The PDK used here is IHP SG13G2 with a modified .lib file: the timing, capacitance and power values were changed, while the .lef, .gds and wire RC files are unchanged. All results below are for the modified .lib, and differ from what the original PDK gives.

## config.mk

```make
export PLATFORM = ihp-sg13g2
export DESIGN_NAME = line_buffer_scheduler
export DESIGN_NICKNAME = d
export VERILOG_FILES = /design/src/rtl/line_buffer_scheduler.sv
export SDC_FILE = /design/constraint.sdc
export NUM_CORES = 1
export LEC_CHECK = 0
export BUFFER_PORTS_ARGS = -buffer_cell sg13g2_buf_4
export CAP_MARGIN = 0
export CORE_MARGIN = 30
export CORE_UTILIZATION = 40
export CTS_CLUSTER_DIAMETER = 80
export CTS_CLUSTER_SIZE = 8
export DETAILED_ROUTE_END_ITERATION = 8
export LIB_FILES = /design/modified/sg13g2_stdcell_typ_1p20V_25C.lib
export PLACE_DENSITY = 0.63
export REMOVE_ABC_BUFFERS = 1
export SLEW_MARGIN = 15
export SYNTH_ARGS = -nofsm -noshare
export SYNTH_HDL_FRONTEND = slang
export SYNTH_SLANG_ARGS = --single-unit
```

## constraint.sdc

```tcl
create_clock -name i_clk -period 1.9 [get_ports i_clk]
set_input_delay 0.19 -clock i_clk [delete_from_list [all_inputs] [get_ports i_clk]]
set_output_delay 0.19 -clock i_clk [all_outputs]
set_load 0.1 [all_outputs]
```

## src/rtl/line_buffer_scheduler.sv

```systemverilog
// line_buffer_scheduler
//
// Sequencing controller for a four-line-buffer 3x3 convolution datapath.
// Incoming pixels are steered into a ring of four line buffers. Once three
// complete lines are resident, one-line read bursts are issued to the three
// oldest buffers, paced by downstream room. At end of frame the ring is
// flushed and a frame pulse is raised.
//
// Parameters:
//   LINE_WIDTH   pixels per line (>= 2)
//   FRAME_LINES  lines per input frame (>= 3)
// Ports:
//   i_clk         clock, all logic on rising edge
//   i_reset       asynchronous active-high reset
//   i_valid       upstream pixel valid
//   o_s_ready     upstream ready (pixel accepted on i_valid && o_s_ready)
//   i_out_ready   downstream can take one convolution result this cycle
//   o_wr_en       one-hot write enable to line buffers 0..3
//   o_wr_slct     index of the buffer being written
//   o_rd_en       read strobe to the active buffers / convolution valid
//   o_rd_slct     oldest active buffer; window is rd_slct, +1, +2 (mod 4)
//   o_line_intr   one-cycle pulse when an output line completes
//   o_frame_done  one-cycle pulse when the last output line of a frame completes
//   o_busy        high while reading/flushing or any line is resident

module line_buffer_scheduler #(
    parameter int LINE_WIDTH  = 512,
    parameter int FRAME_LINES = 512
) (
    input  logic       i_clk,
    input  logic       i_reset,
    input  logic       i_valid,
    output logic       o_s_ready,
    input  logic       i_out_ready,
    output logic [3:0] o_wr_en,
    output logic [1:0] o_wr_slct,
    output logic       o_rd_en,
    output logic [1:0] o_rd_slct,
    output logic       o_line_intr,
    output logic       o_frame_done,
    output logic       o_busy
);

    localparam int PIX_W = $clog2(LINE_WIDTH);
    localparam int IN_W  = $clog2(FRAME_LINES + 1);
    localparam int OUT_W = $clog2(FRAME_LINES - 1);

    localparam logic [PIX_W-1:0] PIX_LAST = PIX_W'(LINE_WIDTH - 1);
    localparam logic [IN_W-1:0]  IN_FULL  = IN_W'(FRAME_LINES);
    localparam logic [OUT_W-1:0] OUT_LAST = OUT_W'(FRAME_LINES - 3);

    typedef enum logic [1:0] {
        IDLE  = 2'd0,
        READ  = 2'd1,
        FLUSH = 2'd2
    } state_t;

    state_t state, state_next;

    logic [PIX_W-1:0] wr_pix;
    logic [1:0]       wr_slct;
    logic [IN_W-1:0]  in_lines;
    logic [2:0]       filled;
    logic [2:0]       filled_next;
    logic [PIX_W-1:0] rd_pix;
    logic [1:0]       rd_slct;
    logic [OUT_W-1:0] out_lines;

    logic accept;
    logic wr_line_done;
    logic rd_line_done;
    logic frame_end;
    logic retire;
    logic busy_next;

    // Write side: stall when the ring is full, the frame's input lines are
    // all in, or the ring is being flushed. Reset also forces ready low so
    // no write strobe escapes while reset is held.
    assign o_s_ready    = !i_reset && (filled != 3'd4) && (in_lines != IN_FULL)
                          && (state != FLUSH);
    assign accept       = i_valid && o_s_ready;
    assign o_wr_en      = accept ? (4'b0001 << wr_slct) : 4'b0000;
    assign wr_line_done = accept && (wr_pix == PIX_LAST);

    assign o_wr_slct = wr_slct;
    assign o_rd_slct = rd_slct;

    // Read FSM next state and read strobe. A read line completes on the
    // strobe at the last pixel; the final output line of the frame goes to
    // FLUSH instead of retiring its buffer.
    always_comb begin
        state_next = state;
        o_rd_en    = 1'b0;
        case (state)
            IDLE: begin
                if (filled >= 3'd3) begin
                    state_next = READ;
                end
            end
            READ: begin
                o_rd_en = i_out_ready;
                if (i_out_ready && (rd_pix == PIX_LAST)) begin
                    state_next = (out_lines == OUT_LAST) ? FLUSH : IDLE;
                end
            end
            FLUSH: begin
                state_next = IDLE;
            end
            default: begin
                state_next = IDLE;
            end
        endcase
    end

    assign rd_line_done = o_rd_en && (rd_pix == PIX_LAST);
    assign frame_end    = rd_line_done && (out_lines == OUT_LAST);
    assign retire       = rd_line_done && !frame_end;

    // Resident line count: a completed write and a retired read in the same
    // cycle cancel out.
    always_comb begin
        filled_next = filled;
        if (state == FLUSH) begin
            filled_next = 3'd0;
        end else if (wr_line_done && !retire) begin
            filled_next = filled + 3'd1;
        end else if (!wr_line_done && retire) begin
            filled_next = filled - 3'd1;
        end
    end

    assign busy_next = (state_next != IDLE) || (filled_next != 3'd0);

    // State, counters and registered pulses. The frame pulse is registered
    // from the last strobe so it lands in the single FLUSH cycle.
    always_ff @(posedge i_clk or posedge i_reset) begin
        if (i_reset) begin
            state        <= IDLE;
            wr_pix       <= '0;
            wr_slct      <= 2'd0;
            in_lines     <= '0;
            filled       <= 3'd0;
            rd_pix       <= '0;
            rd_slct      <= 2'd0;
            out_lines    <= '0;
            o_line_intr  <= 1'b0;
            o_frame_done <= 1'b0;
            o_busy       <= 1'b0;
        end else begin
            state        <= state_next;
            filled       <= filled_next;
            o_busy       <= busy_next;
            o_line_intr  <= rd_line_done;
            o_frame_done <= frame_end;
            if (state == FLUSH) begin
                wr_pix    <= '0;
                wr_slct   <= 2'd0;
                in_lines  <= '0;
                rd_pix    <= '0;
                rd_slct   <= 2'd0;
                out_lines <= '0;
            end else begin
                if (accept) begin
                    if (wr_pix == PIX_LAST) begin
                        wr_pix   <= '0;
                        wr_slct  <= wr_slct + 2'd1;
                        in_lines <= in_lines + IN_W'(1);
                    end else begin
                        wr_pix <= wr_pix + PIX_W'(1);
                    end
                end
                if (o_rd_en) begin
                    if (rd_pix == PIX_LAST) begin
                        rd_pix    <= '0;
                        out_lines <= out_lines + OUT_W'(1);
                        if (!frame_end) begin
                            rd_slct <= rd_slct + 2'd1;
                        end
                    end else begin
                        rd_pix <= rd_pix + PIX_W'(1);
                    end
                end
            end
        end
    end

endmodule
```

## ihp-sg13g2_excerpts/config.mk

```make
# From ihp-sg13g2/config.mk (excerpt)
# The design's config.mk overrides what is set with ?=.
export DONT_USE_CELLS += \
sg13g2_lgcp_1 \
sg13g2_sighold \
sg13g2_slgcp_1 \
sg13g2_dfrbp_2
export CORE_MARGIN ?= 17.5
export PLACE_DENSITY ?= 0.65
export MIN_ROUTING_LAYER    ?= Metal2
export MAX_ROUTING_LAYER    ?= Metal5
```

## ihp-sg13g2_excerpts/tech.lef

```lef
# From ihp-sg13g2/lef/sg13g2_tech.lef (excerpt)
LAYER Metal2
  TYPE ROUTING ;
  DIRECTION VERTICAL ;
  PITCH 0.48 ;
  WIDTH 0.20 ;
END Metal2
LAYER Metal3
  TYPE ROUTING ;
  DIRECTION HORIZONTAL ;
  PITCH 0.42 ;
  WIDTH 0.20 ;
END Metal3
LAYER Metal4
  TYPE ROUTING ;
  DIRECTION VERTICAL ;
  PITCH 0.48 ;
  WIDTH 0.20 ;
END Metal4
LAYER Metal5
  TYPE ROUTING ;
  DIRECTION HORIZONTAL ;
  PITCH 0.42 ;
  WIDTH 0.20 ;
END Metal5
# From ihp-sg13g2/lef/sg13g2_stdcell.lef (excerpt)
SITE CoreSite
  CLASS CORE ;
  SIZE 0.48 BY 3.78 ;
END CoreSite
```

## ihp-sg13g2_excerpts/setRC.tcl

```tcl
# From ihp-sg13g2/setRC.tcl (excerpt)
# Resistance in kohm and capacitance in pF, per um of wire. Final timing uses extracted values instead.
set_layer_rc -layer Metal2 -resistance 2.53519E-03 -capacitance 1.69121E-04
set_layer_rc -layer Metal3 -resistance 1.54329E-03 -capacitance 1.82832E-04
set_layer_rc -layer Metal4 -resistance 6.31424E-04 -capacitance 1.66454E-04
set_layer_rc -layer Metal5 -resistance 6.84051E-04 -capacitance 8.57431E-05
set_wire_rc -signal -resistance 2.07259E-03 -capacitance 1.73072E-04
set_wire_rc -clock -resistance 2.48603E-03 -capacitance 1.44812E-04
```

## ihp-sg13g2_excerpts/modified/cells.lib

```liberty
/* modified .lib: these are not the original PDK's values */
/* Excerpt of the modified library that the flow read. Cells: for some kinds of gate, the type with
   the most instances after synthesis of the first run. It also covers part of the worst setup path
   after synthesis of the first run. Some of that path's arcs have their delay table, with only the
   index points near the path's slews and loads. Where several tables fit an arc's edges, the
   slowest sets its delay; tables that set no delay on this path are left out. Further tables are
   examples, with their first few index points only. Other cells, attributes and tables are omitted.
   */
/* /design/modified/sg13g2_stdcell_typ_1p20V_25C.lib (modified) */
library (sg13g2_stdcell_typ_1p20V_25C) {
  delay_model : table_lookup;
  capacitive_load_unit (1,pf);
  leakage_power_unit : "1pW";
  time_unit : "1ns";
  voltage_unit : "1V";
  nom_voltage : 1.2;
  power_lut_template (POWER_7x7ds1) {
    variable_1 : input_transition_time;
    variable_2 : total_output_net_capacitance;
  }
  lu_table_template (TIMING_DELAY_7x7ds1) {
    variable_1 : input_net_transition;
    variable_2 : total_output_net_capacitance;
  }
  power_lut_template (passive_POWER_7x1ds1) {
    variable_1 : input_transition_time;
  }
  cell (sg13g2_a221oi_1) {
    area : 14.5152;
    cell_leakage_power : 129.442;
    pin (Y) {
      direction : "output";
      function : "!((A1*A2)+(B1*B2)+C1)";
      timing () {
        related_pin : "A1";
        timing_sense : negative_unate;
        timing_type : combinational;
        when : "(A2 * B1 * !B2 * !C1)";
        cell_rise (TIMING_DELAY_7x7ds1) {
          index_1 ("0.174, 0.3294");
          index_2 ("0.001, 0.0234");
          values ( \
            "0.128493, 0.299425", \
            "0.151939, 0.33362" \
          );
        }
      }
    }
    pin (A1) {
      direction : "input";
      capacitance : 0.00269956;
      rise_capacitance : 0.00267654;
      fall_capacitance : 0.00272258;
    }
    pin (A2) {
      direction : "input";
      capacitance : 0.00273225;
      rise_capacitance : 0.00277619;
      fall_capacitance : 0.00268831;
    }
    pin (B1) {
      direction : "input";
      capacitance : 0.00266132;
      rise_capacitance : 0.00265375;
      fall_capacitance : 0.00266889;
    }
    pin (B2) {
      direction : "input";
      capacitance : 0.00274874;
      rise_capacitance : 0.00280758;
      fall_capacitance : 0.00268991;
    }
    pin (C1) {
      direction : "input";
      capacitance : 0.00259887;
      rise_capacitance : 0.00266937;
      fall_capacitance : 0.00252837;
    }
  }
  cell (sg13g2_and2_1) {
    area : 9.072;
    cell_leakage_power : 174.765;
    pin (X) {
      direction : "output";
      function : "(A*B)";
      timing () {
        related_pin : "A";
        timing_sense : positive_unate;
        timing_type : combinational;
        cell_rise (TIMING_DELAY_7x7ds1) {
          index_1 ("0.0186, 0.0966");
          index_2 ("0.001, 0.0234, 0.039");
          values ( \
            "0.0510491, 0.104013, 0.137664", \
            "0.0758351, 0.129549, 0.163141" \
          );
        }
      }
    }
    pin (A) {
      direction : "input";
      capacitance : 0.00203405;
      rise_capacitance : 0.0020355;
      fall_capacitance : 0.00203259;
    }
    pin (B) {
      direction : "input";
      capacitance : 0.0020289;
      rise_capacitance : 0.0020716;
      fall_capacitance : 0.00198619;
    }
  }
  cell (sg13g2_buf_1) {
    area : 7.2576;
    cell_leakage_power : 156.65;
    pin (X) {
      direction : "output";
      function : "A";
      timing () {
        related_pin : "A";
        timing_sense : positive_unate;
        timing_type : combinational;
        cell_rise (TIMING_DELAY_7x7ds1) {
          index_1 ("0.0186, 0.0966, 0.174");
          index_2 ("0.001, 0.0234, 0.039");
          values ( \
            "0.0382697, 0.0887925, 0.122346", \
            "0.0638902, 0.114906, 0.148514", \
            "0.0799168, 0.1315, 0.165044" \
          );
        }
      }
    }
    pin (A) {
      direction : "input";
      capacitance : 0.00181071;
      rise_capacitance : 0.00183418;
      fall_capacitance : 0.00178724;
    }
  }
  cell (sg13g2_dfrbpq_1) {
    area : 48.9888;
    cell_leakage_power : 551.357;
    pin (Q) {
      direction : "output";
      function : "IQ";
      timing () {
        related_pin : "CLK";
        timing_sense : non_unate;
        timing_type : rising_edge;
        cell_fall (TIMING_DELAY_7x7ds1) {
          index_1 ("0.0186, 0.0966, 0.174");
          index_2 ("0.108, 0.18");
          values ( \
            "0.352843, 0.494353", \
            "0.386388, 0.528308", \
            "0.408812, 0.550286" \
          );
        }
      }
    }
    pin (CLK) {
      direction : "input";
      capacitance : 0.00221574;
      rise_capacitance : 0.00237548;
      fall_capacitance : 0.00202938;
      internal_power () {
        rise_power (passive_POWER_7x1ds1) {
          index_1 ("0.0186, 0.0966");
          values ( \
            "0.0125934, 0.012153" \
          );
        }
      }
    }
    pin (D) {
      direction : "input";
      capacitance : 0.0011357;
      rise_capacitance : 0.00112762;
      fall_capacitance : 0.00114378;
    }
    pin (RESET_B) {
      direction : "input";
      capacitance : 0.00406933;
      rise_capacitance : 0.00407727;
      fall_capacitance : 0.0040627;
    }
    ff (IQ,IQN) {
      clear : "RESET_B'";
      clocked_on : "CLK";
      next_state : "D";
    }
  }
  cell (sg13g2_inv_1) {
    area : 5.4432;
    cell_leakage_power : 94.5048;
    pin (Y) {
      direction : "output";
      function : "!(A)";
      timing () {
        related_pin : "A";
        timing_sense : negative_unate;
        timing_type : combinational;
        cell_rise (TIMING_DELAY_7x7ds1) {
          index_1 ("0.0186, 0.0966, 0.174");
          index_2 ("0.001, 0.0234");
          values ( \
            "0.0183026, 0.0755582", \
            "0.0354517, 0.113367", \
            "0.0440188, 0.143317" \
          );
        }
      }
    }
    pin (A) {
      direction : "input";
      capacitance : 0.00298215;
      rise_capacitance : 0.00303597;
      fall_capacitance : 0.00292834;
    }
  }
  cell (sg13g2_mux2_1) {
    area : 18.144;
    cell_leakage_power : 246.339;
    pin (X) {
      direction : "output";
      function : "(!S*A0)+(S*A1)";
      timing () {
        related_pin : "A0";
        timing_sense : positive_unate;
        timing_type : combinational;
        cell_rise (TIMING_DELAY_7x7ds1) {
          index_1 ("0.0186, 0.0966, 0.174");
          index_2 ("0.001, 0.0234");
          values ( \
            "0.0544337, 0.103091", \
            "0.0789026, 0.127789", \
            "0.0955535, 0.145055" \
          );
        }
      }
    }
    pin (A0) {
      direction : "input";
      capacitance : 0.00319763;
      rise_capacitance : 0.00324646;
      fall_capacitance : 0.00314879;
    }
    pin (A1) {
      direction : "input";
      capacitance : 0.0033173;
      rise_capacitance : 0.00336594;
      fall_capacitance : 0.00326867;
    }
    pin (S) {
      direction : "input";
      capacitance : 0.00580786;
      rise_capacitance : 0.00586108;
      fall_capacitance : 0.00575463;
    }
  }
  cell (sg13g2_nand2_1) {
    area : 7.2576;
    cell_leakage_power : 108.869;
    pin (Y) {
      direction : "output";
      function : "!(A*B)";
    }
    pin (A) {
      direction : "input";
      capacitance : 0.00242418;
      rise_capacitance : 0.00245922;
      fall_capacitance : 0.00238914;
    }
    pin (B) {
      direction : "input";
      capacitance : 0.00250162;
      rise_capacitance : 0.00260067;
      fall_capacitance : 0.00240257;
    }
  }
  cell (sg13g2_nand3_1) {
    area : 9.072;
    pin (Y) {
      direction : "output";
      function : "!(A*B*C)";
      timing () {
        related_pin : "C";
        timing_sense : negative_unate;
        timing_type : combinational;
        cell_fall (TIMING_DELAY_7x7ds1) {
          index_1 ("0.0966, 0.174, 0.3294");
          index_2 ("0.001, 0.0234, 0.039");
          values ( \
            "0.0613407, 0.165585, 0.234721", \
            "0.0739179, 0.185135, 0.255183", \
            "0.0912043, 0.218617, 0.2927" \
          );
        }
      }
    }
    pin (A) {
      direction : "input";
      capacitance : 0.00241901;
      rise_capacitance : 0.00244922;
      fall_capacitance : 0.00238879;
    }
    pin (B) {
      direction : "input";
      capacitance : 0.00252797;
      rise_capacitance : 0.00261652;
      fall_capacitance : 0.00243942;
    }
    pin (C) {
      direction : "input";
      capacitance : 0.0025025;
      rise_capacitance : 0.00260421;
      fall_capacitance : 0.0024008;
    }
  }
  cell (sg13g2_nor2_1) {
    area : 7.2576;
    cell_leakage_power : 133.507;
    pin (Y) {
      direction : "output";
      function : "!(A+B)";
      internal_power () {
        related_pin : "B";
        rise_power (POWER_7x7ds1) {
          index_1 ("0.0186, 0.0966, 0.174");
          index_2 ("0.001, 0.0234");
          values ( \
            "0.00210409, 0.00249764", \
            "0.00202551, 0.00225905", \
            "0.00217066, 0.00223821" \
          );
        }
      }
    }
    pin (A) {
      direction : "input";
      capacitance : 0.00243254;
      rise_capacitance : 0.00240974;
      fall_capacitance : 0.00245534;
    }
    pin (B) {
      direction : "input";
      capacitance : 0.00233525;
      rise_capacitance : 0.00239422;
      fall_capacitance : 0.00227627;
    }
  }
  cell (sg13g2_nor3_1) {
    area : 9.072;
    pin (Y) {
      direction : "output";
      function : "!(A+B+C)";
      timing () {
        related_pin : "C";
        timing_sense : negative_unate;
        timing_type : combinational;
        cell_rise (TIMING_DELAY_7x7ds1) {
          index_1 ("0.0186, 0.0966, 0.174");
          index_2 ("0.039, 0.0648, 0.108");
          values ( \
            "0.325789, 0.513004, 0.82618", \
            "0.35065, 0.538379, 0.852759", \
            "0.375562, 0.563476, 0.877144" \
          );
        }
      }
    }
    pin (A) {
      direction : "input";
      capacitance : 0.00240878;
      rise_capacitance : 0.0023761;
      fall_capacitance : 0.00244146;
    }
    pin (B) {
      direction : "input";
      capacitance : 0.00241781;
      rise_capacitance : 0.00241012;
      fall_capacitance : 0.0024255;
    }
    pin (C) {
      direction : "input";
      capacitance : 0.00231901;
      rise_capacitance : 0.00238094;
      fall_capacitance : 0.00225707;
    }
  }
  cell (sg13g2_o21ai_1) {
    area : 9.072;
    cell_leakage_power : 127.906;
    pin (Y) {
      direction : "output";
      function : "!((A1+A2)*B1)";
      timing () {
        related_pin : "A1";
        timing_sense : negative_unate;
        timing_type : combinational;
        cell_rise (TIMING_DELAY_7x7ds1) {
          index_1 ("0.0186, 0.0966");
          index_2 ("0.001, 0.0234");
          values ( \
            "0.0487943, 0.163248", \
            "0.0696043, 0.186903" \
          );
        }
      }
    }
    pin (A1) {
      direction : "input";
      capacitance : 0.00316926;
      rise_capacitance : 0.00325633;
      fall_capacitance : 0.00308218;
    }
    pin (A2) {
      direction : "input";
      capacitance : 0.00314016;
      rise_capacitance : 0.00331589;
      fall_capacitance : 0.00296444;
    }
    pin (B1) {
      direction : "input";
      capacitance : 0.00301705;
      rise_capacitance : 0.00310164;
      fall_capacitance : 0.00293246;
    }
  }
  cell (sg13g2_or2_1) {
    area : 9.072;
    cell_leakage_power : 163.151;
    pin (X) {
      direction : "output";
      function : "(A+B)";
      timing () {
        related_pin : "A";
        timing_sense : positive_unate;
        timing_type : combinational;
        cell_rise (TIMING_DELAY_7x7ds1) {
          index_1 ("0.0186, 0.0966, 0.174");
          index_2 ("0.001, 0.0234, 0.039");
          values ( \
            "0.0400204, 0.0868621, 0.1177", \
            "0.0664066, 0.11362, 0.144495", \
            "0.0834229, 0.131253, 0.162099" \
          );
        }
      }
    }
    pin (A) {
      direction : "input";
      capacitance : 0.00190094;
      rise_capacitance : 0.00189366;
      fall_capacitance : 0.00190821;
    }
    pin (B) {
      direction : "input";
      capacitance : 0.00176878;
      rise_capacitance : 0.0018087;
      fall_capacitance : 0.00172886;
    }
  }
  cell (sg13g2_xor2_1) {
    area : 14.5152;
    cell_leakage_power : 223.629;
    pin (X) {
      direction : "output";
      function : "(A^B)";
      timing () {
        related_pin : "A";
        timing_sense : non_unate;
        timing_type : combinational;
        cell_rise (TIMING_DELAY_7x7ds1) {
          index_1 ("0.0186, 0.0966");
          index_2 ("0.001, 0.0234, 0.039");
          values ( \
            "0.0552026, 0.179227, 0.264171", \
            "0.0820992, 0.210341, 0.295561" \
          );
        }
      }
      internal_power () {
        related_pin : "B";
        rise_power (POWER_7x7ds1) {
          index_1 ("0.0186, 0.0966");
          index_2 ("0.001, 0.0234, 0.039");
          values ( \
            "0.00846057, 0.00796204, 0.00770431", \
            "0.00763085, 0.00756475, 0.00739824" \
          );
        }
      }
    }
    pin (A) {
      direction : "input";
      capacitance : 0.00626234;
      rise_capacitance : 0.00633688;
      fall_capacitance : 0.0061878;
    }
    pin (B) {
      direction : "input";
      capacitance : 0.00559781;
      rise_capacitance : 0.00568628;
      fall_capacitance : 0.00550935;
    }
  }
}
```

The following results are with the modified .lib, not the original.
# Yosys cells after proc, flatten, opt, wreduce, memory -nomap -nowiden
# Cells that the tools add are included.
# totals
register_bits	49
latch_bits	0
ramBits	0
mem_bits_ro	0
input_bits	4
output_inout_bits	13
elab_cells	84
memories	0
# classes
n_addsub	8
n_mul	0
div_mod_pow	0
magnitude_cmp	1
eq_ne	9
shifts	1
mux	28
n_bitwise	0
reduce_logical	26
# op_table
operator	n
9-bit 2-to-1 mux	9
10-bit 2-to-1 mux	3
9-bit by 1-bit adder with 9-bit output, second input constant	3
9-bit == test, second input constant	3
2-bit 2-to-1 mux	10
1-bit logical AND	11
10-bit by 1-bit adder with 10-bit output, second input constant	1
10-bit inequality test, second input constant	1
2-bit nonzero test	5
3-bit 2-to-1 mux	3
2-bit by 1-bit adder with 2-bit output, second input constant	2
1-bit zero test	4
4-bit 2-to-1 mux	1
2-bit one-hot mux with 2 select lines	1
2-bit AND reduction	2
1-bit by 2-bit << shifter with 4-bit output, first input constant	1
3-bit by 1-bit adder with 3-bit output, second input constant	1
3-bit by 2-bit greater-or-equal comparator with 1-bit output, second input constant	1
3-bit inequality test, second input constant	1
3-bit AND reduction	1
3-bit nonzero test	1
3-bit by 1-bit subtractor with 3-bit output, second input constant	1
2-bit by 1-bit == test with 1-bit output, second input constant	1
2-bit == test, second input constant	1
5 further kinds	5

# Logic depth before layout (Yosys ltp)
# Gate-level depths: netlist of the first run.
# depth
ltp_word	13
depth_mapped	8
ltp_nobuf	7

# Worst setup path after synthesis of the first run
# Ideal clock, no wire load.
# synth_timing
path_type	register to output
start	reg o_frame_done (netlist name)
end	out o_wr_en[0]
arrival_ps	1457
t_required_ps	1710
setup_slack_ps	253
stages_incl_launch_ff	4
n_path_buf	0
path_cell_list	dfrbpq_1 a221oi_1 nand3_1 nor3_1
# synth_rtl
item	line	rtl
to (decl)	35	output logic [3:0] o_wr_en,

# Worst setup path after layout of the first run
# layout_timing
start	reg filled[1]
end	out o_wr_en[3]
# layout_via
elab_chain_len	6
# layout_rtl
item	line	rtl
from (decl)	63	logic [2:0] filled;
from (signal assigned)	151	filled <= filled_next;
3-bit inequality test	79	assign o_s_ready = !i_reset && (filled != 3'd4) && (in_lines != IN_FULL)
1-bit logical AND (2 in a row)	79	
1-bit logical AND	80	&& (state != FLUSH);
1-bit logical AND	81	assign accept = i_valid && o_s_ready;
4-bit 2-to-1 mux	82	assign o_wr_en = accept ? (4'b0001 << wr_slct) : 4'b0000;
# No other way between the ends.

# The excerpt's cells in the synthesized netlist of the first run
# synth_cells_by_type
cell	n	total_area_um2
dfrbpq_1	48	2351.5
nor2_1	42	304.8
xor2_1	23	333.8
nand2_1	19	137.9
nand3_1	17	154.2
inv_1	12	65.3
and2_1	9	81.6
buf_1	5	36.3
mux2_1	4	72.6
nor3_1	4	36.3
o21ai_1	4	36.3
a221oi_1	3	43.5
or2_1	2	18.1
other types (16)	53	678.6
all cells	245	4350.9

# Cell delays on the worst setup path before layout of the first run
# Ideal clock, no wire load.
# synth_launch
path_type	register to output
launch_clock_arrival_ns	0.0000
# synth_arcs
cell	arc	edges	input_slew_ns	fanout	load_pF	arc_delay_ns
dfrbpq_1	CLK -> Q	rise -> fall	0.0000	7	0.1140	0.3566
a221oi_1	A1 -> Y	fall -> rise	0.3108	4	0.0094	0.2164
nand3_1	C -> Y	rise -> fall	0.1568	3	0.0068	0.0994
nor3_1	C -> Y	fall -> rise	0.0661	1	0.1000	0.7842
# synth_path_end
arrival_ns	1.4567
t_required_ns	1.7100
setup_slack_ns	0.2533

The following results are with the modified .lib, not the original.
==> flow_metrics.env, run 1 <==
export IMPL_status="finished clean"
export IMPL_grt_pass1_wl_um=10400
export IMPL_endpoint="o_wr_en[3]"
export IMPL_required_ns=1.71
export IMPL_cp_end_kind="primary output"
export IMPL_h_tree_depth=3
export IMPL_fin_crit_ns=1.28
export IMPL_crit_path_start="filled[1]$_DFF_PP0_"
export IMPL_syn_to_final_growth_pct=8.97
export IMPL_intPower_mw=1.97
export IMPL_path_max_fanout=8
export IMPL_worst_pin_slew_ns=0.228
export IMPL_final_setup_tns_ns=0
export IMPL_p_per_area_nw_per_um2=484
export IMPL_drv_cap=0
export IMPL_ys_types=29
export IMPL_grtUsageTotal=0.0346
export IMPL_slowest_delay_ns=0.22
export IMPL_grt_pass1_vias=1736
export IMPL_io_buffers=16
export IMPL_setup_viol=0
export IMPL_drtAntennaViolNets=0
export IMPL_place_gp_congestion=0.510
export IMPL_startpoint_type="register"
export IMPL_clkPwrFrac=0.153
export IMPL_fill_cells=632
export IMPL_crit_arrival_ns=1.09
export IMPL_slowest_stage="a221oi_1"
export IMPL_layout_commonest_cell="dfrbpq_1"
export IMPL_well_tap_count=0
export IMPL_drt_iter0_drc=86
export IMPL_metal4RoutedLength_um=56
export IMPL_cp_depth=5
export IMPL_yosys_area_top_type_share=0.540
export IMPL_rsz0062_at_grt="false"
export IMPL_antenna_found_initial=0
export IMPL_place_ws_ns=0.708
export IMPL_synthTopCellsByArea="dfrbpq_1 (54%), xor2_1 (7.7%), nor2_1 (7.0%)"
export IMPL_wl_per_cell_um=22.9
export IMPL_period_share=0.673
export IMPL_final_layout_size_suffix_gt1_frac=0.0978
export IMPL_clock_path_buffers=2
export IMPL_netlist_instances=245
export IMPL_pwr_share_comb=0.068
export IMPL_r2r_start="wr_pix[1]$_DFFE_PP0P_"
export IMPL_io_pins=17
export IMPL_drv_fanout=0
export IMPL_worstReg2RegEnd="in_lines[5]$_DFFE_PP0P_"
export IMPL_cpLargestDelayFamily="simple AND/OR/NAND/NOR gates"
export IMPL_final_cell_mix="dfrbpq_1 (48), nor2_1 (42), buf_4 (25)"
export IMPL_wl_metal2_um=3360
export IMPL_start_util=0.411
export IMPL_postCtsHoldBufs=0
export IMPL_ir_drop_mv=3.34
export IMPL_cts_tree="built"
export IMPL_path_cells="nor2_1 > a221oi_1 > and3_1 > and3_1 > buf_4"
export IMPL_worstSetupPathType="reg2out"
export IMPL_switching_share=0.140
export IMPL_final_nets=282
export IMPL_reg2reg_depth=7
export IMPL_antenna_cells=0
export IMPL_multi_input_area_um2=1840
export IMPL_grt_ovfl_total=0
export IMPL_cts_root_buf="buf_4"
export IMPL_dr_wl_metal3_um=2920
export IMPL_crit_buf_inv=1
export IMPL_dr_pass1_iters=4
export IMPL_dieArea_um2=27000
export IMPL_clkTransAtPathRegs_ns=0.03
export IMPL_p_sw_uw=321
export IMPL_synth_area_um2=4350
export IMPL_skew_ns=0.00282
export IMPL_final_core_util=0.448
export IMPL_grt_max_degree=9
export IMPL_avgSynthCellArea_um2=17.8
export IMPL_setup_ws_ns=0.620
export IMPL_post_dp_hpwl_um=4840
export IMPL_wirelength_um=6330
export IMPL_ff2ff_setup_slack_ns=0.71
export IMPL_viasPerCell=6.06
export IMPL_insertion_delay_ns=0.16
export IMPL_slew_viol_final=0
export IMPL_hp_class="in2reg"
export IMPL_p_seq_frac=0.779
export IMPL_yosysWarnings=1
export IMPL_seq_area_frac_synth=0.540
export IMPL_post_cts_resized=0
export IMPL_clock_fmax_mhz=782
export IMPL_critPathMostFrequentCell="and3_1"
export IMPL_synth_largest_area_cell="dfrbpq_1"
export IMPL_yosys_register_bits=48
export IMPL_vias=1673
export IMPL_finalHoldViolCount=0
export IMPL_p_leak_nw=589
export IMPL_cts_buffers=9
export IMPL_relSlewSlack=0.909
export IMPL_placementRows=27
export IMPL_die_h_um=164
export IMPL_coreArea_um2=10600
export IMPL_drc=0
export IMPL_cts_sinks=48
export IMPL_register_area_um2=2350
export IMPL_postCtsSetupBuffers=0
export IMPL_fp_dieW_um=164
sequential cells by signal, indices dropped and copies added (netlist names):
register / flops
wr_pix: 9
out_lines: 9
o_wr_slct: 2
rd_pix: 9
o_frame_done: 1
state: 1
filled: 3
o_rd_slct: 2
in_lines: 10
o_busy: 1
o_line_intr: 1
how the worst min path moves through the flow:
stage | endpoint | cells after the start | from
floorplan | rd_pix[8]$_DFFE_PP0P_ | 1 | rd_pix[8]$_DFFE_PP0P_
global placement | rd_pix[8]$_DFFE_PP0P_ | 1 | rd_pix[8]$_DFFE_PP0P_
detailed placement | rd_pix[8]$_DFFE_PP0P_ | 1 | rd_pix[8]$_DFFE_PP0P_
CTS | rd_pix[0]$_DFFE_PP0P_ | 3 | i_out_ready
global route | rd_pix[0]$_DFFE_PP0P_ | 3 | i_out_ready
finish | rd_pix[0]$_DFFE_PP0P_ | 3 | i_out_ready
metal layers:
| metal | track usage | share of wire |
|---|---|---|
| Metal4 | 0 | 0.0088 |
| Metal3 | 0.0577 | 0.46 |
| Metal2 | 0.0832 | 0.53 |
| Metal5 | 0 | 0.00047 |
worst register-to-register path, stage delays in order, from the launching register on:
cell and delay, ns:
dfrbpq_1 0.18, nand4_1 0.15, nor3_2 0.13, and4_1 0.18, buf_1 0.12, nand4_1 0.15, or3_1 0.11, a21oi_1 0.05
synth_stat cells (all sizes together):
cell type	count
nand3	17
and4	6
nand2b	1
or2	2
nand2	19
nor2b	2
xnor2	14
a221oi	3
nor2	42
a21oi	2
buf	8
mux2	4
o21ai	4
or3	1
dfrbpq	48
nand3b	1
nor4	2
a21o	2
nor3	5
and3	5
and2	9
xor2	23
nand4	11
or4	1
inv	13
through the flow:
stage          hold slack (ns)  total power, mW  area, um^2  cells
4_1_cts                  0.194             2.32        4740    276
3_5_place_dp             0.236             1.96        4610    267
6_report                 0.200             2.29        4740    276
5_1_grt                  0.206             2.37        4740    276
2_1_floorplan            0.223             1.91        4280    237
3_3_place_gp             0.236             1.95        4610    267
power groups by stage:
stage / clock, mW / combinational (mW) / sequential [mW]
2_1_floorplan: 0 / 0.127 / 1.79
3_3_place_gp: 0 / 0.154 / 1.80
3_5_place_dp: 0 / 0.159 / 1.80
4_1_cts: 0.369 / 0.159 / 1.79
5_1_grt: 0.399 / 0.178 / 1.80
6_report: 0.350 / 0.157 / 1.79
final cells by class:
| class | count | share of cell area |
|---|---|---|
| Inverter | 13 | 0.0176 |
| Clock buffer | 9 | 0.0276 |
| Sequential cell | 48 | 0.496 |
| Multi-Input combinational cell | 176 | 0.388 |
| Timing Repair Buffer | 30 | 0.0704 |
kinds of logic after synthesis:
group / Yosys count / share of synthesized area
AND/OR/NAND/NOR: 124 / 0.255
buffers and inverters: 21 / 0.0363
multiplexers: 4 / 0.0167
flip-flops: 48 / 0.540
AO/OA/AOI/OAI: 11 / 0.0284
XOR/XNOR: 37 / 0.123
Power figures use the tool's default switching activity.
==> inputs of run 2 (changes only) <==
clock period = 1.25 ns   (was 1.9 ns; I/O delays follow)
The following results are with the modified .lib, not the original.
==> run 2 against run 1 <==
Against the previous run:
- core utilization up 0.41 points
- sequential power up 52%
- clock power up 51%
- register-to-register slack worse by 0.59 ns
- via count up 2.2%
- clock skew up 0.00087 ns
- critical endpoint is now o_wr_en[2]
- largest power group unchanged
==> flow_metrics.env, run 2 (synthesis results as in run 1) <==
export IMPL_crit_arrival_ns=1.03
export IMPL_slew_viol_final=0
export IMPL_final_layout_size_suffix_gt1_frac=0.0993
export IMPL_well_tap_count=0
export IMPL_grt_pass1_wl_um=10400
export IMPL_vias=1709
export IMPL_rsz0062_at_grt="false"
export IMPL_largest_reg_flops=10
export IMPL_clock_path_buffers=2
export IMPL_busiest_layer="Metal2"
export IMPL_metal4_usage=0
export IMPL_largest_register="in_lines"
export IMPL_required_ns=1.12
export IMPL_skew_ns=0.00369
export IMPL_io_buffers=16
export IMPL_cts_root_buf="buf_4"
export IMPL_use_metal2=0.0821
export IMPL_cts_sinks=48
export IMPL_clkTransAtPathRegs_ns=0.03
export IMPL_p_per_area_nw_per_um2=730
export IMPL_crit_buf_inv=1
export IMPL_layout_commonest_cell="dfrbpq_1"
export IMPL_io_pins=17
export IMPL_startpoint_type="register"
export IMPL_dr_wl_metal3_um=2980
export IMPL_wl_metal2_um=3520
export IMPL_clock_fmax_mhz=865
export IMPL_cp_end_kind="primary output"
export IMPL_syn_to_final_growth_pct=9.97
export IMPL_cts_buffers=9
export IMPL_relSlewSlack=0.919
export IMPL_antenna_found_initial=0
export IMPL_post_dp_hpwl_um=4970
export IMPL_slowest_delay_ns=0.20
export IMPL_final_cell_mix="dfrbpq_1 (48), nor2_1 (42), buf_4 (25)"
export IMPL_cts_tree="built"
export IMPL_grtUsageTotal=0.0353
export IMPL_insertion_delay_ns=0.17
export IMPL_start_util=0.411
export IMPL_antenna_cells=0
export IMPL_period_share=0.925
export IMPL_h_tree_depth=3
export IMPL_hp_class="in2reg"
export IMPL_finalHoldViolCount=0
export IMPL_wirelength_um=6580
export IMPL_drc=0
export IMPL_drtAntennaViolNets=0
export IMPL_worstSetupPathType="reg2out"
export IMPL_ir_drop_mv=4.70
export IMPL_dp_cells=271
export IMPL_finalNonFillerCells=282
export IMPL_placementRows=27
export IMPL_postCtsHoldBufs=0
export IMPL_fill_cells=643
export IMPL_die_h_um=164
export IMPL_drt_iter0_drc=86
export IMPL_fin_crit_ns=1.16
export IMPL_place_gp_congestion=0.511
export IMPL_final_core_util=0.452
export IMPL_drv_fanout=0
export IMPL_drv_cap=0
export IMPL_finalPower_mw=3.49
export IMPL_p_leak_nw=585
export IMPL_grt_max_degree=9
export IMPL_dr_pass1_iters=4
export IMPL_final_setup_tns_ns=0
export IMPL_cpLargestDelayFamily="simple AND/OR/NAND/NOR gates"
export IMPL_grt_ovfl_total=0
export IMPL_grt_pass1_vias=1742
export IMPL_viasPerCell=6.06
export IMPL_coreArea_um2=10600
export IMPL_fp_dieW_um=164
export IMPL_final_nets=288
export IMPL_status="finished clean"
export IMPL_setup_viol=0
export IMPL_dieArea_um2=27000
export IMPL_use_metal3=0.0610
export IMPL_whs_ns=0.175
export IMPL_path_cells="nor4_1 > nand4_1 > and3_2 > and3_1 > buf_4"
export IMPL_metal4RoutedLength_um=81
export IMPL_wl_per_cell_um=23.3
export IMPL_path_max_fanout=8
export IMPL_slowest_stage="nand4_1"
export IMPL_worst_pin_slew_ns=0.203
## run 2: area by class of cell
type | count | area (um^2) | share of cell area
Sequential cell | 48 | 2350 | 0.491
Timing Repair Buffer | 36 | 377 | 0.0789
Inverter | 13 | 83.5 | 0.0174
Multi-Input combinational cell | 176 | 1840 | 0.385
Clock buffer | 9 | 131 | 0.0273
## run 2: path summary, 6_finish.rpt
path,start,to,slack [ns],cells after the start
setup reg to reg,wr_pix[1]$_DFFE_PP0P_,in_lines[5]$_DFFE_PP0P_,0.12,6
setup / recovery,in_lines[6]$_DFFE_PP0P_,o_wr_en[2],0.09,5
min in group asynchronous,i_reset,filled[0]$_DFF_PP0_,0.25,2
max in group asynchronous,i_reset,in_lines[9]$_DFFE_PP0P_,0.68,4
hold / removal,i_out_ready,state[0]$_DFF_PP0_,0.18,3
hold reg to reg,rd_pix[8]$_DFFE_PP0P_,rd_pix[8]$_DFFE_PP0P_,0.25,1
## run 2: routing by layer
layer | share of wire | vias up
Metal1 | - | 936
Metal2 | 0.54 | 750
Metal3 | 0.45 | 23
Metal4 | 0.012 | 0
Metal5 | 0 | -
## run 2: repair_timing
item                       4_1_cts  5_1_grt
setup buffers                    0        2
setup endpoints to repair        0        2
resized for setup                0        1
## run 2: per-stage QoR
step	setup WS [ns]	instance area, um^2
detailed placement	0.146	4640
global route	0.00298	4780
global placement	0.174	4640
CTS	0.0338	4770
floorplan	-0.332	4280
finish	0.0935	4780
## run 2: tightest hold or removal path: stages
cell      delay, ns
buf_4          0.05
and2_1         0.06
a221oi_1       0.07
## run 2: report_power, final
| group | switching (mW) | total (mW) | internal, mW |
|---|---|---|---|
| Clock | 0.272 | 0.527 | 0.254 |
| Sequential | 0.0983 | 2.72 | 2.62 |
| Combinational | 0.122 | 0.250 | 0.128 |
| Total | 0.493 | 3.49 | 3.00 |
==> inputs of run 3 (changes only) <==
ABC_AREA = 1   (was unset)
The following results are with the modified .lib, not the original.
==> run 3 against run 2 <==
Against the previous run:
- die area is essentially flat
- largest cell class unchanged
- sequential share of layout area shrank 0.28 points
- setup slack gained 0.034 ns
- global-route usage grew 0.20 points
- routed wire length grew 5.2%
- area after synthesis is essentially flat
- register-to-register slack gained 0.08 ns
- critical path depth grew 2
- highest routed layer unchanged
- synthesized cell count grew 20%
- total power shrank 0.40%
- maximum frequency grew 3.0%
==> flow_metrics.env, run 3 <==
export IMPL_status="finished clean"
export IMPL_cp_end_kind="primary output"
export IMPL_postCtsHoldBufs=0
export IMPL_drc=0
export IMPL_io_buffers=16
export IMPL_setup_viol=0
export IMPL_yosysWarnings=1
export IMPL_slew_viol_final=0
export IMPL_h_tree_depth=3
export IMPL_wirelength_um=6930
export IMPL_viasPerCell=5.89
export IMPL_hp_class="in2reg"
export IMPL_coreArea_um2=10600
export IMPL_start_util=0.411
export IMPL_setup_ws_ns=0.128
export IMPL_ff2ff_setup_slack_ns=0.20
export IMPL_antenna_cells=0
export IMPL_cpLargestDelayFamily="simple AND/OR/NAND/NOR gates"
export IMPL_worst_pin_slew_ns=0.211
export IMPL_vias=1961
export IMPL_fill_cells=641
export IMPL_synth_most_common_cell="dfrbpq_1"
export IMPL_r2r_start="o_frame_done$_DFF_PP0_"
export IMPL_dr_wl_metal3_um=3330
export IMPL_clkTransAtPathRegs_ns=0.03
export IMPL_netlist_instances=295
export IMPL_required_ns=1.12
export IMPL_syn_to_final_growth_pct=10.5
export IMPL_postCtsSetupBuffers=0
export IMPL_layout_commonest_cell="dfrbpq_1"
export IMPL_slowest_delay_ns=0.19
export IMPL_largest_reg_flops=10
export IMPL_grt_ovfl_total=0
export IMPL_cts_sinks=48
export IMPL_reg2reg_depth=10
export IMPL_final_core_util=0.455
export IMPL_crit_buf_inv=2
export IMPL_die_h_um=164
export IMPL_synth_xor_area_share=0.00667
export IMPL_place_gp_congestion=0.499
export IMPL_finalPower_mw=3.48
export IMPL_slowest_stage="nor3_2"
export IMPL_worstReg2RegEnd="in_lines[9]$_DFFE_PP0P_"
export IMPL_dieArea_um2=27000
export IMPL_relSlewSlack=0.916
export IMPL_worstSetupPathType="reg2out"
export IMPL_rsz0062_at_grt="false"
export IMPL_grt_pass1_vias=1962
export IMPL_post_cts_resized=0
export IMPL_p_per_area_nw_per_um2=723
export IMPL_startpoint_type="register"
export IMPL_cts_root_buf="buf_4"
export IMPL_place_ws_ns=0.210
export IMPL_wl_per_cell_um=20.8
export IMPL_avgSynthCellArea_um2=14.8
export IMPL_fp_dieW_um=164
export IMPL_holdPathStages=4
export IMPL_drv_cap=0
export IMPL_drt_iter0_drc=93
export IMPL_synth_commonest_cells="dfrbpq_1 (48), inv_1 (46), nand2_1 (36)"
export IMPL_synth_area_um2=4350
export IMPL_path_max_fanout=8
export IMPL_yosys_area_top_type_share=0.540
export IMPL_top_layer_used="Metal4"
export IMPL_dr_pass1_iters=4
export IMPL_drtAntennaViolNets=0
export IMPL_yosys_register_bits=48
export IMPL_metal4RoutedLength_um=119
export IMPL_finalHoldViolCount=0
export IMPL_synth_comb_area_leader="simple AND/OR/NAND/NOR gates"
export IMPL_period_share=0.898
export IMPL_p_leak_nw=579
export IMPL_drv_fanout=0
export IMPL_ys_types=25
export IMPL_final_layout_size_suffix_gt1_frac=0.117
export IMPL_final_cell_mix="dfrbpq_1 (48), inv_1 (46), nand2_1 (36)"
export IMPL_well_tap_count=0
export IMPL_cts_tree="built"
export IMPL_grt_max_degree=9
export IMPL_grtUsageTotal=0.0372
export IMPL_clock_path_buffers=2
export IMPL_min_to="state[0]$_DFF_PP0_"
export IMPL_io_pins=17
export IMPL_synthTopCellsByArea="dfrbpq_1 (54%), nand2_1 (6.0%), nor2_1 (5.8%)"
export IMPL_final_nets=339
export IMPL_ir_drop_mv=12.6
export IMPL_clock_fmax_mhz=891
export IMPL_grt_pass1_wl_um=11300
export IMPL_crit_arrival_ns=1.00
export IMPL_skew_ns=0.00583
export IMPL_synth_simple_area_share=0.282
export IMPL_post_dp_hpwl_um=5340
export IMPL_largest_register="in_lines"
export IMPL_synth_largest_area_cell="dfrbpq_1"
export IMPL_synth_compound_area_frac=0.0996
export IMPL_path_cells="nor2b_1 > nor2_2 > nand2_2 > nor3_2 > inv_2 > nor3_1 > buf_4"
export IMPL_min_from="i_out_ready"
export IMPL_insertion_delay_ns=0.17
export IMPL_antenna_found_initial=0
export IMPL_wl_metal2_um=3480
export IMPL_fin_crit_ns=1.12
export IMPL_placementRows=27
export IMPL_cts_buffers=9
export IMPL_muxShareOfSynthArea=0
export IMPL_synth_ff_type="dfrbpq_1"
export IMPL_seq_area_frac_synth=0.540
[run 3: cell types whose count changed after synthesis, sizes merged, moves of 6 or more]
| cell | previous run | this run |
|---|---|---|
| nand2 | 19 | 39 |
| and4 | 6 | 0 |
| xnor2 | 14 | 1 |
| and2 | 9 | 1 |
| nor2b | 2 | 10 |
| o21ai | 4 | 25 |
| nand3 | 17 | 27 |
| inv | 13 | 48 |
| a21oi | 2 | 20 |
| xor2 | 23 | 1 |
| nor3 | 5 | 19 |
[run 3: layout make-up]
type | count | area, um^2 | area share
Clock buffer | 9 | 131 | 0.0271
Timing Repair Buffer | 35 | 376 | 0.0781
Sequential cell | 48 | 2350 | 0.489
Multi-Input combinational cell | 193 | 1690 | 0.351
Inverter | 48 | 265 | 0.0551
[run 3: kinds of logic (layout without fill, tap and decap cells)]
logic type | after synthesis | in the layout
flip-flops | 48 | 48
AND/OR/NAND/NOR | 144 | 144
buffers and inverters | 54 | 92
XOR/XNOR | 2 | 2
AO/OA/AOI/OAI | 47 | 47
[run 3: layer usage]
| metal | GRT usage | vias up |
|---|---|---|
| Metal1 | - | 1080 |
| Metal2 | 0.0826 | 848 |
| Metal3 | 0.0673 | 33 |
| Metal4 | 0.000337 | 0 |
| Metal5 | 0 | - |
[run 3: worst max-delay path by stage]
stage                                 from                      end  slack (ns)  cells past startpoint
floorplan           o_frame_done$_DFF_PP0_               o_wr_en[0]       -0.53                      6
global placement    o_frame_done$_DFF_PP0_  in_lines[9]$_DFFE_PP0P_        0.25                      8
detailed placement  o_frame_done$_DFF_PP0_  in_lines[9]$_DFFE_PP0P_        0.21                     10
CTS                 o_frame_done$_DFF_PP0_               o_wr_en[3]        0.11                      7
global route        o_frame_done$_DFF_PP0_               o_wr_en[3]        0.02                      7
finish              o_frame_done$_DFF_PP0_               o_wr_en[3]        0.13                      7
[run 3: where the power goes]
group	switching (mW)	internal, mW
clock network	0.284	0.254
logic	0.128	0.101
registers	0.0725	2.64
total	0.485	3.00
[run 3: metrics by stage]
stage          setup TNS, ns  instances  hold WS, ns  cell area, um^2
2_1_floorplan          -8.76        289        0.222             4310
3_5_place_dp               0        324        0.235             4680
3_3_place_gp               0        324        0.232             4680
4_1_cts                    0        333        0.177             4810
5_1_grt                    0        333        0.193             4810
6_report                   0        333        0.187             4810
[run 3: worst min-delay path, cell delays in order]
cell and delay [ns]:
buf_4 0.05, nand2_1 0.05, inv_1 0.03, a221oi_1 0.07
